**config.mk**
```make
export PLATFORM = ihp-sg13g2
export DESIGN_NAME = encode_64b67b_lanes
export DESIGN_NICKNAME = d
export VERILOG_FILES = /design/src/rtl/encode_64b67b_lanes.sv
export SDC_FILE = /design/constraint.sdc
export NUM_CORES = 2
export LEC_CHECK = 0
export BUFFER_PORTS_ARGS = -buffer_cell sg13g2_buf_4
export CORE_MARGIN = 20
export CORE_UTILIZATION = 56
export CTS_CLUSTER_DIAMETER = 80
export DETAILED_ROUTE_END_ITERATION = 16
export PLACE_DENSITY = 0.84
export REMOVE_ABC_BUFFERS = 1
export SYNTH_ARGS = -nofsm -noshare
export SYNTH_HDL_FRONTEND = slang
export SYNTH_SLANG_ARGS = --single-unit
export TNS_END_PERCENT = 20
```
**constraint.sdc**
```tcl
create_clock -name USER_CLK -period 5.7 [get_ports USER_CLK]
set_input_delay 0.285 -clock USER_CLK [delete_from_list [all_inputs] [get_ports USER_CLK]]
set_output_delay 0.285 -clock USER_CLK [all_outputs]
set_load 0.02 [all_outputs]
```
**src/rtl/encode_64b67b_lanes.sv**
```systemverilog
`timescale 1ns/1ps
`default_nettype none
// ============================================================================
// Module   : encode_64b67b_lanes
// Purpose  : Multi-lane 64B/67B running-disparity encoder with a two-stage
//            stallable valid/ready pipeline, per-lane passthrough, sticky
//            disparity alarms and a saturating inversion counter.
// Revision : 1.0  initial release
// ============================================================================
module encode_64b67b_lanes #(
   parameter int LANES      = 4,
   parameter int DISP_WIDTH = 16,
   parameter int DISP_LIMIT = 96,
   parameter int CNT_WIDTH  = 32
) (
   input  logic                    USER_CLK,
   input  logic                    SYSTEM_RESET_N,
   input  logic [64*LANES-1:0]     DATA_IN,
   input  logic [2*LANES-1:0]      HEADER_IN,
   input  logic                    DATA_IN_VALID,
   output logic                    DATA_IN_READY,
   output logic [67*LANES-1:0]     DATA_OUT,
   output logic                    DATA_OUT_VALID,
   input  logic                    DATA_OUT_READY,
   input  logic [LANES-1:0]        PASSTHROUGH,
   output logic [LANES-1:0]        DISP_ALARM,
   output logic [CNT_WIDTH-1:0]    INV_COUNT,
   input  logic                    STAT_CLEAR
);

   localparam int                     c_nw      = $clog2(LANES + 1);
   localparam logic signed [DISP_WIDTH-1:0] c_wd_bias = DISP_WIDTH'(64);
   localparam logic signed [DISP_WIDTH-1:0] c_one     = DISP_WIDTH'(1);
   localparam logic signed [DISP_WIDTH-1:0] c_limit   = DISP_WIDTH'(DISP_LIMIT);

   // stage 1: captured word plus per-lane ones count
   logic                        s1_valid_q, s1_valid_d;
   logic [64*LANES-1:0]         s1_data_q,  s1_data_d;
   logic [2*LANES-1:0]          s1_hdr_q,   s1_hdr_d;
   logic [LANES-1:0]            s1_pt_q,    s1_pt_d;
   logic [7*LANES-1:0]          s1_ones_q,  s1_ones_d;

   // stage 2: output register and running state
   logic                        out_valid_q, out_valid_d;
   logic [67*LANES-1:0]         out_data_q,  out_data_d;
   logic [DISP_WIDTH*LANES-1:0] rd_q,        rd_d;
   logic [LANES-1:0]            alarm_q,     alarm_d;
   logic [CNT_WIDTH-1:0]        cnt_q,       cnt_d;

   logic                        w_adv1, w_adv2;
   logic [6:0]                  w_pop;
   logic signed [DISP_WIDTH-1:0] w_wd, w_rd, w_rdn, w_abs;
   logic [c_nw-1:0]             w_ninv;
   logic [CNT_WIDTH:0]          w_sum;

   // a stage advances when its successor is empty or itself advancing
   assign w_adv2 = ~out_valid_q | DATA_OUT_READY;
   assign w_adv1 = ~s1_valid_q | w_adv2;

   assign DATA_IN_READY  = SYSTEM_RESET_N & w_adv1;
   assign DATA_OUT       = out_data_q;
   assign DATA_OUT_VALID = out_valid_q;
   assign DISP_ALARM     = alarm_q;
   assign INV_COUNT      = cnt_q;

   // stage 1 next state: capture the word and count ones per lane
   always_comb begin
      s1_valid_d = s1_valid_q;
      s1_data_d  = s1_data_q;
      s1_hdr_d   = s1_hdr_q;
      s1_pt_d    = s1_pt_q;
      s1_ones_d  = s1_ones_q;
      w_pop      = '0;
      if (w_adv1) begin
         s1_valid_d = DATA_IN_VALID;
         if (DATA_IN_VALID) begin
            s1_data_d = DATA_IN;
            s1_hdr_d  = HEADER_IN;
            s1_pt_d   = PASSTHROUGH;
            for (int k = 0; k < LANES; k++) begin
               w_pop = '0;
               for (int i = 0; i < 64; i++) begin
                  if (DATA_IN[64*k+i]) w_pop = w_pop + 7'd1;
               end
               s1_ones_d[7*k +: 7] = w_pop;
            end
         end
      end
   end

   // stage 2 next state: inversion decision, disparity update, statistics
   always_comb begin
      out_valid_d = out_valid_q;
      out_data_d  = out_data_q;
      rd_d        = rd_q;
      alarm_d     = alarm_q;
      cnt_d       = cnt_q;
      w_wd        = '0;
      w_rd        = '0;
      w_rdn       = '0;
      w_abs       = '0;
      w_ninv      = '0;
      w_sum       = '0;
      if (w_adv2) begin
         out_valid_d = s1_valid_q;
         if (s1_valid_q) begin
            for (int k = 0; k < LANES; k++) begin
               // word disparity = 2*ones - 64
               w_wd = $signed({{(DISP_WIDTH-8){1'b0}}, s1_ones_q[7*k +: 7], 1'b0}) - c_wd_bias;
               w_rd = rd_q[DISP_WIDTH*k +: DISP_WIDTH];
               if (s1_pt_q[k]) begin
                  out_data_d[67*k +: 67] = {1'b0, s1_hdr_q[2*k +: 2], s1_data_q[64*k +: 64]};
                  w_rdn = '0;
               end else if (w_rd[DISP_WIDTH-1] == w_wd[DISP_WIDTH-1]) begin
                  // same sign (zero counts as non-negative): invert to pull RD back
                  out_data_d[67*k +: 67] = {1'b1, s1_hdr_q[2*k +: 2], ~s1_data_q[64*k +: 64]};
                  w_rdn  = w_rd - w_wd + c_one;
                  w_ninv = w_ninv + c_nw'(1);
               end else begin
                  out_data_d[67*k +: 67] = {1'b0, s1_hdr_q[2*k +: 2], s1_data_q[64*k +: 64]};
                  w_rdn = w_rd + w_wd - c_one;
               end
               rd_d[DISP_WIDTH*k +: DISP_WIDTH] = w_rdn;
               w_abs = w_rdn[DISP_WIDTH-1] ? -w_rdn : w_rdn;
               if (w_abs > c_limit) alarm_d[k] = 1'b1;
            end
            w_sum = {1'b0, cnt_q} + (CNT_WIDTH+1)'(w_ninv);
            cnt_d = w_sum[CNT_WIDTH] ? '1 : w_sum[CNT_WIDTH-1:0];
         end
      end
      // clear takes priority over any same-cycle increment or alarm
      if (STAT_CLEAR) begin
         alarm_d = '0;
         cnt_d   = '0;
      end
   end

   // pipeline and statistics registers, async active-low reset
   always_ff @(posedge USER_CLK or negedge SYSTEM_RESET_N) begin
      if (!SYSTEM_RESET_N) begin
         s1_valid_q  <= 1'b0;
         s1_data_q   <= '0;
         s1_hdr_q    <= '0;
         s1_pt_q     <= '0;
         s1_ones_q   <= '0;
         out_valid_q <= 1'b0;
         out_data_q  <= '0;
         rd_q        <= '0;
         alarm_q     <= '0;
         cnt_q       <= '0;
      end else begin
         s1_valid_q  <= s1_valid_d;
         s1_data_q   <= s1_data_d;
         s1_hdr_q    <= s1_hdr_d;
         s1_pt_q     <= s1_pt_d;
         s1_ones_q   <= s1_ones_d;
         out_valid_q <= out_valid_d;
         out_data_q  <= out_data_d;
         rd_q        <= rd_d;
         alarm_q     <= alarm_d;
         cnt_q       <= cnt_d;
      end
   end

endmodule
`default_nettype wire
```
==> run summary <==
Tmin final: 5500 ps
Metal4 Use GR: 0.826%
fin nets: 9196
delay-heaviest family, CP: XOR/XNOR gates
Die Area: 237000 um^2
busiest grt layer: Metal2
synth warn: 1
clock buffer depth: 3
post-route cell area: 123000 um^2
WP buf/inv: 6
I/O pin count: 579
CTS tree: done
first-pass GRT wire length: 385000 um
Starting Density: 56.6%
Die H: 487 um
synth-to-layout area growth: 9.58%
Tap Cells: 0
Clock H-tree levels: 4
WL final: 253000 um
Metal3 Use GR: 18.9%
Crit Path Class: in -> reg
first-pass detailed-route iteration total: 5
Post-synth top cells: o21ai_1, nand2_1, buf_1, xnor2_1, dfrbpq_1
post-synthesis sequential area ratio: 29.2%
Worst Path Required: 5920 ps
row count: 117
antenna violations before repair: 1
Worst EP arrival: 5730 ps
Final setup violation count: 0
Fin. Hold Viols: 0
Max Slew Vio Count: 0
share of layout cells above drive strength 1: 8.92%
largest area contributor in the netlist: dfrbpq_1
Slew HR: 65.7%
GRT Total Usage: 13.1%
dpl hpwl: 195000 um
Seq cells post-synth: 666
max-cap violations: 0
clk sinks: 666
diode count: 0
main flop type after synthesis: dfrbpq_1
CP startpoint kind: primary input
total CTS buffers: 111
global route overflow: 0
top cell type's share of synthesized area: 29.2%
most frequent cell on the critical path: xnor2_1
max-fanout violation count: 1
cell with the most instances after synthesis: o21ai_1
post-route ant nets: 0
Distinct cells, synth: 41
average size of a mapped cell: 13.1 um^2
vias in the first global route: 56.6k
CP max-delay cell: dlygate4sd3_1
clk root buf: buf_16
drt initial violations: 4803
Mapped Cells: 8550
Max stage delay on crit path: 360 ps
synthesized area: 112000 um^2
skew final: 26.3 ps
Setup crit end kind: flop
Hold Crit Class: in -> reg
mean routed wirelength per cell: 28.3 um
top cells by area, synth: dfrbpq_1, xnor2_1, o21ai_1, nand2_1, buf_1
dpl cell area: 115000 um^2
fin crit share: 96.5%
failing checks: fanout limit
largest net degree at the start of global routing: 17
status: finished, violations left
# DRC: 0
via count: 61.2k
gpl congestion: 0.577
fill count: 9834
Port Buffers: 578
RSZ-0062 raised after global routing: true
CP Max Fanout: 8
die width: 487 um
total core area: 198000 um^2
Metal2 usage: 34.2%
Worst-path clk slew: 20 ps
Peak Freq: 182 MHz
Vias/cell: 6.84
Worst Tran Pin Value: 859 ps
worst-skew pair later-pin latency: 370 ps
sequential cells by signal, indices dropped and copies added (netlist names):
name,count
rd_q,64
s1_data_q,256
DATA_OUT,268
DISP_ALARM,4
s1_pt_q,4
s1_ones_q,28
s1_valid_q,1
DATA_OUT_VALID,1
s1_hdr_q,8
INV_COUNT,32
worst paths after layout:
path / to / start / depth (start not counted) / slack [ps]
worst min register to register: DATA_OUT[37] / DATA_OUT[37] / 2 / 280
min in group asynchronous: s1_data_q[67] / SYSTEM_RESET_N / 2 / 370
worst max register to register: INV_COUNT[30] / s1_ones_q[12] / 26 / 740
worst min-delay path: s1_pt_q[0] / PASSTHROUGH[0] / 2 / 130
worst max-delay path: s1_ones_q[26] / DATA_IN[204] / 33 / 200
max in group asynchronous: s1_data_q[241] / SYSTEM_RESET_N / 7 / 3930
metrics by stage:
step                setup TNS [ps]  utilization (%)  worst slack, ps  std cells  hold WS [ps]
detailed placement           -3360             58.1             -479       8626           278
floorplan                 -1835530                -            -4040       7320           272
global route                  -202             62.1            -69.0       8945         0.182
global placement              -525             58.1             -226       8626           273
CTS                              0             61.5             6.03       8828         0.206
finish                           0             62.1              199       8945           129
placed cells by master (no fill, tap or decap), drive strengths merged, types with 54 or more instances in the layout:
cell	instances
and3	64
a22oi	183
or2	125
and2	238
inv	293
nand3b	54
nand3	224
nor2b	100
xnor2	717
buf	1533
o21ai	1040
mux2	350
nor4	88
nor3	241
a21oi	447
xor2	341
dfrbpq	666
nand4	116
nand2b	179
a21o	117
nand2	962
a221oi	104
nor2	564
dlygate4sd3	81
layer usage:
layer   part of all wire (%)  wire length, um
Metal3                    40           101000
Metal5                 0.066              166
Metal4                   7.7            19600
Metal2                    52           132000
timing repair:
item                                    CTS  global route
hold buffers                             63            18
cloned                                    0             0
endpoints found under the setup margin    2            17
endpoints found under the hold margin    63            18
gates resized for setup                   0             8
pin swaps                                 2            51
setup buffers                             4            99
final cells by class:
| type | instances | area [um^2] | area share, % |
|---|---|---|---|
| multi-input cells | 6372 | 67000 | 54.6 |
| flip-flops and latches | 666 | 32600 | 26.6 |
| repair buffers | 1490 | 15800 | 12.9 |
| clock buffers | 124 | 5540 | 4.52 |
| inverters | 282 | 1530 | 1.25 |
| clock inverters | 11 | 103 | 0.0843 |
cell families after synthesis:
kind of cell    share of synthesized area [%]
flops                                    29.2
buf+inv                                  11.0
compound gates                           16.6
mux                                      5.78
simple gates                             23.7
xor+xnor                                 13.7
Power is not shown: default switching activity piles up to over one toggle a cycle in this logic, so the estimate is an artifact.
